<file path="config.mk">
export PLATFORM = asap7
export DESIGN_NAME = mdu_div
export DESIGN_NICKNAME = d
export VERILOG_FILES = /design/src/rtl/mdu_div_pkg.sv /design/src/rtl/mdu_div_iter_step.sv /design/src/rtl/mdu_div.sv
export SDC_FILE = /design/constraint.sdc
export NUM_CORES = 1
export LEC_CHECK = 0
export BUFFER_PORTS_ARGS = -buffer_cell BUFx3_ASAP7_75t_R
export CAP_MARGIN = 5
export CORE_ASPECT_RATIO = 1.4
export CORE_UTILIZATION = 35
export CORNER = BC
export CTS_BUF_LIST = BUFx4_ASAP7_75t_R BUFx8_ASAP7_75t_R BUFx16f_ASAP7_75t_R
export DETAILED_ROUTE_END_ITERATION = 8
export GPL_ROUTABILITY_DRIVEN = 0
export PLACE_DENSITY_LB_ADDON = 0.12
export RECOVER_POWER = 25
export SKIP_CTS_REPAIR_TIMING = 1
export SYNTH_ARGS = -nofsm -noshare
export SYNTH_HDL_FRONTEND = slang
export SYNTH_SLANG_ARGS = --single-unit
</file>
<file path="constraint.sdc">
# times in ps, capacitances in fF
create_clock -name clk -period 730 [get_ports clk]
set_input_delay 0 -clock clk [delete_from_list [all_inputs] [get_ports clk]]
set_output_delay 0 -clock clk [all_outputs]
set_load 2 [all_outputs]
</file>
<file path="src/rtl/mdu_div_pkg.sv">
// Shared encodings for the iterative divider.
package mdu_div_pkg;

  // Result select encoding carried on op_rem
  localparam logic REMAINDER = 1'b1;
  localparam logic QUOTIENT  = 1'b0;

  localparam int unsigned XLEN_DEFAULT = 32;
  localparam int unsigned WORD_W       = 32;

  typedef enum logic [1:0] {
    DivIdle = 2'd0,
    DivCalc = 2'd1,
    DivDone = 2'd2
  } div_state_e;

endpackage

</file>
<file path="src/rtl/mdu_div_iter_step.sv">
// One restoring shift-subtract step: shift in the next dividend bit, try the subtract.
module mdu_div_iter_step #(
  parameter int unsigned Width = 32
) (
  input  logic [Width:0]   part_rem,
  input  logic [Width-1:0] divisor,
  input  logic             next_bit,
  output logic [Width:0]   new_rem,
  output logic             q_bit
);

  logic [Width+1:0] shifted;
  logic [Width+1:0] trial;

  // Trial subtract is one bit wider so its MSB is a clean borrow flag
  always_comb begin
    shifted = {part_rem, next_bit};
    trial   = shifted - {2'b00, divisor};
    q_bit   = ~trial[Width+1];
    new_rem = q_bit ? trial[Width:0] : shifted[Width:0];
  end

endmodule

</file>
<file path="src/rtl/mdu_div.sv">
// Iterative radix-2 signed/unsigned divider with word-op support and valid/ready handshakes.
module mdu_div
  import mdu_div_pkg::*;
#(
  parameter int unsigned XLEN     = XLEN_DEFAULT,
  parameter bit          HAS_WORD = (XLEN == 64)
) (
  input  logic            clk,
  input  logic            rst_n,
  input  logic            flush,
  input  logic            in_valid,
  output logic            in_ready,
  input  logic            op_sign,
  input  logic            op_rem,
  input  logic            op_word,
  input  logic [XLEN-1:0] dividend,
  input  logic [XLEN-1:0] divisor,
  output logic            out_valid,
  input  logic            out_ready,
  output logic [XLEN-1:0] result
);

  localparam int unsigned CntW = 7;

  div_state_e      state_q;
  logic [CntW-1:0] cnt_q;
  logic            word_q;
  logic            rem_sel_q;
  logic            neg_quo_q;
  logic            neg_rem_q;
  logic [XLEN-1:0] dvd_q;
  logic [XLEN-1:0] dvs_q;
  logic [XLEN:0]   prem_q;
  logic [XLEN-1:0] quo_q;
  logic [XLEN-1:0] result_q;

  logic            word_in;
  logic [XLEN-1:0] ext_dvd, ext_dvs, min_val, abs_dvd, abs_dvs, special_raw, special_res;
  logic            dvd_neg, dvs_neg, div_zero, ovf;
  logic [XLEN:0]   step_rem;
  logic            step_q;
  logic [XLEN-1:0] quo_final, rem_final, q_fix, r_fix, sel_res, calc_res;
  logic            last_iter;

  // Place a 32-bit value in the low word, extending with its bit 31 when sx is set
  function automatic logic [XLEN-1:0] extend_word(input logic [31:0] v, input logic sx);
    logic [XLEN-1:0] out;
    out       = {XLEN{sx & v[31]}};
    out[31:0] = v;
    return out;
  endfunction

  // Operand conditioning and special-case detection for the accept cycle
  always_comb begin
    word_in = HAS_WORD && (XLEN > WORD_W) && op_word;
    ext_dvd = word_in ? extend_word(dividend[31:0], op_sign) : dividend;
    ext_dvs = word_in ? extend_word(divisor[31:0], op_sign) : divisor;
    min_val = word_in ? extend_word(32'h8000_0000, 1'b1) : {1'b1, {(XLEN-1){1'b0}}};
    dvd_neg = op_sign & ext_dvd[XLEN-1];
    dvs_neg = op_sign & ext_dvs[XLEN-1];
    abs_dvd = dvd_neg ? ('0 - ext_dvd) : ext_dvd;
    abs_dvs = dvs_neg ? ('0 - ext_dvs) : ext_dvs;
    div_zero = (ext_dvs == '0);
    ovf      = op_sign && (ext_dvd == min_val) && (ext_dvs == '1);
    if (div_zero) begin
      special_raw = op_rem ? ext_dvd : '1;
    end else begin
      special_raw = op_rem ? '0 : ext_dvd;
    end
    special_res = word_in ? extend_word(special_raw[31:0], 1'b1) : special_raw;
  end

  mdu_div_iter_step #(
    .Width (XLEN)
  ) u_step (
    .part_rem (prem_q),
    .divisor  (dvs_q),
    .next_bit (dvd_q[XLEN-1]),
    .new_rem  (step_rem),
    .q_bit    (step_q)
  );

  // Final-iteration result with sign fix-up and word sign-extension
  always_comb begin
    quo_final = {quo_q[XLEN-2:0], step_q};
    rem_final = step_rem[XLEN-1:0];
    q_fix     = neg_quo_q ? ('0 - quo_final) : quo_final;
    r_fix     = neg_rem_q ? ('0 - rem_final) : rem_final;
    sel_res   = (rem_sel_q == QUOTIENT) ? q_fix : r_fix;
    calc_res  = word_q ? extend_word(sel_res[31:0], 1'b1) : sel_res;
    last_iter = (cnt_q == (word_q ? CntW'(WORD_W - 1) : CntW'(XLEN - 1)));
  end

  // Control FSM, iteration datapath and registered result
  always_ff @(posedge clk) begin
    if (rst_n) begin
      state_q   <= DivIdle;
      cnt_q     <= '0;
      word_q    <= 1'b0;
      rem_sel_q <= 1'b0;
      neg_quo_q <= 1'b0;
      neg_rem_q <= 1'b0;
      dvd_q     <= '0;
      dvs_q     <= '0;
      prem_q    <= '0;
      quo_q     <= '0;
      result_q  <= '0;
    end else if (flush) begin
      state_q <= DivIdle;
      cnt_q   <= '0;
    end else begin
      unique case (state_q)
        DivIdle: begin
          if (in_valid) begin
            word_q    <= word_in;
            rem_sel_q <= op_rem;
            neg_quo_q <= dvd_neg ^ dvs_neg;
            neg_rem_q <= dvd_neg;
            cnt_q     <= '0;
            prem_q    <= '0;
            quo_q     <= '0;
            // Word dividends are left-aligned so the next bit is always the MSB
            dvd_q     <= word_in ? (abs_dvd << (XLEN - WORD_W)) : abs_dvd;
            dvs_q     <= abs_dvs;
            if (div_zero || ovf) begin
              result_q <= special_res;
              state_q  <= DivDone;
            end else begin
              state_q <= DivCalc;
            end
          end
        end
        DivCalc: begin
          prem_q <= step_rem;
          quo_q  <= quo_final;
          dvd_q  <= dvd_q << 1;
          cnt_q  <= cnt_q + CntW'(1);
          if (last_iter) begin
            result_q <= calc_res;
            cnt_q    <= '0;
            state_q  <= DivDone;
          end
        end
        DivDone: begin
          if (out_ready) begin
            state_q <= DivIdle;
          end
        end
        default: state_q <= DivIdle;
      endcase
    end
  end

  assign in_ready  = (state_q == DivIdle);
  assign out_valid = (state_q == DivDone);
  assign result    = result_q;

endmodule

</file>
# ---- After elaboration in Yosys (flattened, before gate mapping)
# Index checks and enable logic that the tools add are counted.
# Widths: inputs -> output; s select.
dict set report word_totals {
  register_bits 172
  inputBits 72
}
dict set report op_classes {
  add_sub_neg 6
  bitwise_logic 5
  n_eq_ne 9
  n_reduce_logical 12
  n_mux 27
}
# operator count
set op_table {}
lappend op_table {{$mux 32} 12}
lappend op_table {{$pmux 32 s2} 2}
lappend op_table {{$sub 1x32->32 const A} 4}
lappend op_table {{$mux 33} 2}
lappend op_table {{$pmux 33 s2} 1}
lappend op_table {{$eq 32x32->1 const B} 2}
lappend op_table {{$pmux 31 s2} 1}
lappend op_table {{$sub 34x32->34} 1}
lappend op_table {{$logic_not 32->1} 1}
lappend op_table {{$mux 31} 1}
lappend op_table {{$mux 7} 2}
lappend op_table {{$pmux 7 s2} 1}
lappend op_table {{$reduce_and 3->1} 3}
lappend op_table {{$mux 2} 4}
lappend op_table {{$add 7x1->7 const B} 1}
lappend op_table {{$eq 7x5->1 const B} 1}
lappend op_table {{$pmux 2 s3} 1}
lappend op_table {{$reduce_and 5->1} 1}
lappend op_table {{$ne 2x1->1 const B} 2}
lappend op_table {{$ne 2x2->1 const B} 2}
lappend op_table {{$and 1x1->1} 2}
lappend op_table {{$eq 2x1->1 const B} 1}
lappend op_table {{$eq 2x2->1 const B} 1}
lappend op_table {{$logic_and 1x1->1} 2}
lappend op_table {{other kinds (7)} 8}

# ---- Longest topological paths before layout
# Gate-level depths: netlist of run 1.
dict set report depth {
  ltp_word 7
  depth_mapped 18
  depth_no_buf 16
}

# ---- Modules after synthesis
# From an unflattened synthesis of run 1, not the netlist that was laid out.
dict set report hier_totals {
  cells_unflattened 1745
  area_unflattened_um2 215.842
}
# module area_each_um2 cells_per_inst instances
set by_module_without_submodules {}
lappend by_module_without_submodules {mdu_div 171.140 1368 1}
lappend by_module_without_submodules {mdu_div_iter_step 44.702 377 1}

# ---- Least setup slack after synthesis of run 1
# Ideal clock, no wire load.
dict set report synth_timing {
  path_kind {register -> register}
  startpoint {register dvs_q[0]}
  endpoint {register result_q[18], in the netlist result[18]}
  setup_time_ps 10.1
  path_slack_ps 252.6
  synth_period_minus_slack_ps 477.4
  t_arrival_ps 467.3
  required_ps 719.9
  stages_incl_launch_ff 19
  path_cell_list {DFFHQNx1 -> INVx1 -> AND2x2 -> FAx1 -> MAJx2 -> OA211x2 -> OA31x2 -> OA21x2 -> AOI211x1 -> XNOR2x2 -> BUFx2 -> BUFx2 -> AO21x1 -> NAND2x1 -> AND5x1 -> AO21x1 -> XNOR2x2 -> OA21x2 -> OA211x2}
}
dict set report synth_via {
  elab_chain_len 7
  elab_cells_between_ends 10
}
# item line
set synth_rtl {}
lappend synth_rtl {{start: declaration} mdu_div.sv:32} ;# logic [XLEN-1:0] dvs_q;
lappend synth_rtl {{start signal: assignment} mdu_div.sv:124} ;# dvs_q <= abs_dvs;
lappend synth_rtl {{$sub 34x32->34 (*)} mdu_div_iter_step.sv:18} ;# trial = shifted - {2'b00, divisor};
lappend synth_rtl {{$mux 33 / $not 1->1 (equally long branches)} {mdu_div_iter_step.sv:20, mdu_div_iter_step.sv:19}}
lappend synth_rtl {{$sub 1x32->32, on equally long branches} {mdu_div.sv:88, mdu_div.sv:87}}
lappend synth_rtl {{$mux 32, on equally long branches} {mdu_div.sv:88, mdu_div.sv:87}}
lappend synth_rtl {{$mux 32 (*)} mdu_div.sv:89} ;# sel_res = (rem_sel_q == QUOTIENT) ? q_fix : r_fix;
lappend synth_rtl {{$mux 32 (*)} mdu_div.sv:138} ;# if (last_iter) begin
lappend synth_rtl {{$pmux 32 s2 (*)} mdu_div.sv:112} ;# unique case (state_q)
lappend synth_rtl {{end signal: assignment} mdu_div.sv:126} ;# result_q <= special_res;
lappend synth_rtl {{end signal: assignment} mdu_div.sv:139} ;# result_q <= calc_res;
lappend synth_rtl {{end: declaration} mdu_div.sv:35} ;# logic [XLEN-1:0] result_q;
# Mark *: on every way between the ends. The rest lies on a longest branch, timed or not. The select of a mux whose other input is x is not followed.
# A chain may end at the register's enable or synchronous reset.

# ---- Worst setup path in the final report of run 1
dict set report layout_timing {
  startpoint {register dvs_q[0]}
  endpoint {register result_q[20], in the netlist result[20]}
}
# The elaborated chain is that of the path after synthesis.

==> results of run 1 <==
==> routing by layer <==
layer  vias up  track usage (%)  share of wire [%]
M1        6916                -                  -
M2       10090             21.6                 40
M3         772             20.6                 53
M4          56             1.75                5.4
M5           0             1.76                1.4
M6           0                0                  0
M7           -                0                  0
==> cells by family after synthesis <==
kind of cell / share of synthesized area, %
AOI/OAI and AO/OA: 30.1
DFF: 22.6
buffers and inverters: 7.04
xor gates and xnor gates: 11.6
and+or+nand+nor: 26.3
adders and majority gates: 2.40
==> state kept, by name, indices dropped and copies added, names as in the netlist <==
signal,cells
prem_q,33
dvd_q,32
dvs_q,32
result,32
quo_q,31
cnt_q,7
state_q,2
neg_quo_q,1
neg_rem_q,1
rem_sel_q,1
==> worst min-delay path: stages <==
cell and delay (ps):
BUFx2 11, BUFx3 15, INVx1 8, AOI21x1 7, OAI21x1 8, OA211x2 17, AOI211x1 7
==> final cells by class <==
class	count	area (µm²)	area share [%]
clock inverters	9	1.04	0.415
clock buffers	23	6.72	2.69
inverters	122	5.35	2.14
well taps	220	6.42	2.57
multi-input cells	1379	156	62.6
flip-flops and latches	172	50.2	20.1
repair buffers	306	23.5	9.43
==> where the power goes <==
group	switching [mW]	internal, mW	total, mW	leakage, nW
Combinational	0.158	0.167	0.325	141
Sequential	0.0161	0.374	0.390	28.2
Clock	0.174	0.270	0.444	7.35
==> metrics by stage <==
step | total power, mW | setup slack [ps] | hold slack [ps] | instance area, µm²
final | 1.16 | 170 | 1.59 | 250
after global routing | 1.19 | 154 | 0.0245 | 250
after CTS | 1.14 | 169 | -44.0 | 236
after detailed placement | 0.698 | 168 | 25.5 | 229
after global placement | 0.698 | 169 | 25.3 | 229
after floorplan | 0.650 | 253 | 14.1 | 222
==> worst paths after layout <==
path,slack [ps],end,cells after the start,from
setup / recovery,170,result[20],17,dvs_q[0]
hold / removal,2,dvd_q[26],7,dividend[26]
hold reg to reg,40,dvd_q[12],1,dvd_q[12]
setup reg to reg,170,result[20],17,dvs_q[0]
==> cell usage after synthesis (all sizes together), types with 20 or more instances <==
master | instances | area (µm²)
BUF | 139 | 10.3
AND2 | 164 | 14.4
OR3 | 89 | 7.79
OAI22 | 41 | 5.98
OR4 | 24 | 2.45
OA21 | 81 | 8.27
AND4 | 47 | 4.80
NOR2 | 25 | 2.19
XNOR2 | 118 | 18.9
NAND2 | 106 | 9.27
AO22 | 20 | 2.62
XOR2 | 43 | 6.90
AOI21 | 27 | 3.15
MAJ | 39 | 5.12
DFFHQN | 172 | 50.2
AO32 | 37 | 4.32
AND3 | 83 | 7.26
OR2 | 39 | 3.41
INV | 122 | 5.34
AO21 | 116 | 10.1
AOI211 | 42 | 7.35
OAI21 | 37 | 4.32
OA211 | 104 | 12.1
==> flow_metrics.env, run 1 <==
export IMPL_ys_types=41
export IMPL_arrival_ps=616
export IMPL_grt_pass1_vias=14993
export IMPL_maxCapViolCount=0
export IMPL_grt_max_degree=65
export IMPL_m3WireLength_um=3200
export IMPL_finish_net_count=2071
export IMPL_p_per_area_nw_per_um2=4640
export IMPL_ant_nets=0
export IMPL_dp_hpwl_um=4390
export IMPL_critPathSlowestCell="XNOR2x2"
export IMPL_crit_family="compound AO/OA/AOI/OAI gates"
export IMPL_start_util_pct=35.2
export IMPL_worst_slew_pin_slew_ps=253
export IMPL_synthToLayoutAreaGrowth_pct=12.4
export IMPL_worstPathMaxFanout=37
export IMPL_nFillCells=3225
export IMPL_worstSetupStartpointType="flip-flop"
export IMPL_finalSetupViolCount=0
export IMPL_cts_buffer_depth=2
export IMPL_grt_pass1_wl_um=8700
export IMPL_ctsHtreeMaxLevel=4
export IMPL_cts_sinks=172
export IMPL_synth_seq_cells=172
export IMPL_rsz0062_at_grt="no"
export IMPL_die_h_um=31.8
export IMPL_p_leak_nw=177
export IMPL_num_rows=110
export IMPL_dpl_cell_count=2011
export IMPL_antenna_cells=0
export IMPL_chipWidth_um=23.3
export IMPL_wl_m4_um=329
export IMPL_drt_iter0_drc=301
export IMPL_clock_latency_ps=64
export IMPL_dieArea_um2=741
export IMPL_hold_viol_final=0
export IMPL_drc=0
export IMPL_drt_pre_antenna_iters=6
export IMPL_io_buffers=104
export IMPL_max_freq_mhz=1790
export IMPL_pin_count=106
export IMPL_fin_util_pct=39.6
export IMPL_synthArstFlopShare_pct=0
export IMPL_cts_made_buffers=17
export IMPL_max_slew_margin_pct=21.1
export IMPL_period_needed_ps=560
export IMPL_vdd_drop_max_mv=2.70
export IMPL_fin_crit_sh_pct=76.6
export IMPL_worst_clock_skew_ps=6.71
export IMPL_wl_m2_um=2420
export IMPL_layout_commonest_cell="BUFx2"
export IMPL_gr_total_overflow=0
export IMPL_synth_area_per_cell_um2=0.123
export IMPL_layout_drive_gt1_share_pct=47.2
export IMPL_synth_cells=1812
export IMPL_vias_per_cell=7.99
export IMPL_core_um2=630
export IMPL_status="completed"
export IMPL_ys_flop_type="DFFHQNx1"
export IMPL_syn_area_um2=222
export IMPL_crit_buf_inv=2
export IMPL_finalSetupTns_ps=0
export IMPL_worstPathCellList="INVx1, AND2x2, FAx1, MAJx2, OA211x2, OA31x2, OA21x2, AOI211x1, BUFx3, XNOR2x2, AND3x1, OA222x2, AND5x1, AO31x2, XNOR2x2, OA211x2, OA21x2"
export IMPL_hp_class="input port to flip-flop"
export IMPL_final_cell_mix="BUFx2, DFFHQNx1, AND2x2, INVx1, XNOR2x2"
export IMPL_finalMaxSlewViolations=0
export IMPL_cts_root_buffer="BUFx8"
export IMPL_crit_required_ps=786
export IMPL_setup_worst_path_class="flip-flop to flip-flop"
export IMPL_endpoint_kind="flip-flop"
export IMPL_tritoncts="built"
export IMPL_vias=17834
export IMPL_ys_warnings_count=1
export IMPL_track_usage_pct=9.49
export IMPL_stdcell_count=2231
export IMPL_synth_yosys_seq_area_share_pct=22.6
export IMPL_wirelength_um=6040
export IMPL_path_clk_slew_ps=11
export IMPL_synth_nets=1885
export IMPL_drt_wirelength_per_cell_um=2.71
export IMPL_cpPeakStageDelay_ps=71
Note: power is estimated with default switching activity, not from simulation.
==> run 2: changes to the inputs <==
==> constraint.sdc (replaced) <==
# times in ps, capacitances in fF
create_clock -name clk -period 495 [get_ports clk]
set_input_delay 0 -clock clk [delete_from_list [all_inputs] [get_ports clk]]
set_output_delay 0 -clock clk [all_outputs]
set_load 2 [all_outputs]
==> flow_metrics.env, run 2 (synthesized netlist as in run 1, its figures left out) <==
export IMPL_worstSetupStartpointType="flip-flop"
export IMPL_drt_iter0_drc=352
export IMPL_vias_per_cell=7.90
export IMPL_arrival_ps=525
export IMPL_min_path_cells=7
export IMPL_drt_pre_antenna_iters=4
export IMPL_grt_pass1_wl_um=9050
export IMPL_antenna_cells=0
export IMPL_hold_viol_final=0
export IMPL_worstPathMaxFanout=13
export IMPL_finalSetupViolCount=0
export IMPL_max_freq_mhz=2090
export IMPL_largest_reg_flops=33
export IMPL_track_usage_pct=9.88
export IMPL_multi_input_area_um2=157
export IMPL_layout_commonest_cell="BUFx2"
export IMPL_worst_hold_slack_ps=2.01
export IMPL_cpPeakStageDelay_ps=38
export IMPL_max_slew_margin_pct=28.1
export IMPL_io_buffers=104
export IMPL_drc=0
export IMPL_r2r_slack_ps=16
export IMPL_chipWidth_um=23.3
export IMPL_grt_pass1_vias=15405
export IMPL_reg2reg_depth=19
export IMPL_layout_drive_gt1_share_pct=48.9
export IMPL_dieArea_um2=741
export IMPL_cts_buffer_depth=2
export IMPL_worst_clock_skew_ps=12.5
export IMPL_crit_buf_inv=4
export IMPL_dp_hpwl_um=4670
export IMPL_pin_count=106
export IMPL_clock_latency_ps=68
export IMPL_worstPathCellList="INVx1, AND2x2, FAx1, MAJx2, OA211x2, OA31x2, OA21x2, AOI211x1, BUFx6f, XNOR2x2, BUFx3, AND3x1, OA211x2, BUFx3, AND3x1, AND3x1, AOI211x1, OR3x1, AOI211x1"
export IMPL_wirelength_um=6320
export IMPL_drt_wirelength_per_cell_um=2.75
export IMPL_finalMaxSlewViolations=0
export IMPL_grt_max_degree=63
export IMPL_critPathSlowestCell="DFFHQNx1"
export IMPL_path_clk_slew_ps=13
export IMPL_nFillCells=3181
export IMPL_gr_total_overflow=0
export IMPL_crit_family="compound AO/OA/AOI/OAI gates"
export IMPL_hp_class="input port to flip-flop"
export IMPL_p_leak_nw=185
export IMPL_core_um2=630
export IMPL_fin_crit_sh_pct=96.8
export IMPL_tritoncts="built"
export IMPL_finalSetupTns_ps=0
export IMPL_period_needed_ps=479
export IMPL_final_cell_mix="BUFx2, DFFHQNx1, AND2x2, BUFx3, INVx1"
export IMPL_regArea_um2=50.2
export IMPL_setup_worst_path_class="flip-flop to flip-flop"
export IMPL_start_util_pct=35.2
export IMPL_ant_nets=0
export IMPL_worst_slew_pin_slew_ps=230
export IMPL_ctsHtreeMaxLevel=4
export IMPL_synthToLayoutAreaGrowth_pct=15.1
export IMPL_endpoint_kind="flip-flop"
export IMPL_vias=18131
export IMPL_cts_root_buffer="BUFx8"
export IMPL_finish_net_count=2134
export IMPL_cts_made_buffers=17
export IMPL_cp_depth=19
export IMPL_vdd_drop_max_mv=3.74
export IMPL_largest_register="prem_q"
export IMPL_cts_sinks=172
export IMPL_final_area_um2=256
export IMPL_place_area_um2=233
export IMPL_rsz0062_at_grt="no"
export IMPL_num_rows=110
export IMPL_p_per_area_nw_per_um2=6660
export IMPL_maxCapViolCount=0
export IMPL_status="completed"
export IMPL_crit_required_ps=541
export IMPL_die_h_um=31.8
==> run 2: final timing paths <==
kind | from | end
worst min-delay path | dividend[16] | dvd_q[16]
worst max register to register | dvs_q[0] | result[23]
worst min register to register | dvd_q[21] | dvd_q[21]
worst max-delay path | dvs_q[0] | result[23]
==> run 2: stage by stage <==
stage | std cells | util [%] | power, mW | setup slack [ps]
after floorplan | 1812 | - | 0.959 | 17.6
after global placement | 2063 | 37.0 | 1.04 | 16.7
after detailed placement | 2063 | 37.0 | 1.04 | 14.2
after CTS | 2095 | 38.3 | 1.67 | 10.1
after global routing | 2294 | 40.6 | 1.75 | 3.21
final | 2294 | 40.6 | 1.70 | 15.7
==> run 2: area by class of cell <==
class                      instances  share of cell area (%)
clock buffer                      22                    2.47
sequential                       172                    19.6
inverter                         122                    2.09
clock inverter                    10                   0.513
timing repair buffer             368                    11.4
tap                              220                    2.51
multi-input combinational       1380                    61.4
==> run 2: tightest hold or removal path, stage by stage <==
cell and delay [ps]:
BUFx2 11, BUFx3 14, INVx1 8, AOI21x1 7, OAI21x1 8, OA211x2 17, AOI211x1 7
==> run 2: metal layers <==
metal  GRT usage [%]  vias up  routed length, µm
M3              21.4      811               3330
M6                 0        0                  0
M1                 -     7041                  -
M7                 0        -                  0
M4              2.25       67                405
M5              1.77        0                 91
M2              22.2    10212               2490
==> run 2: power by group <==
group          switching, mW  internal [mW]  total, mW
Sequential            0.0194          0.551      0.570
Combinational          0.243          0.256      0.499
Clock                  0.254          0.378      0.632
Total                  0.517           1.18       1.70
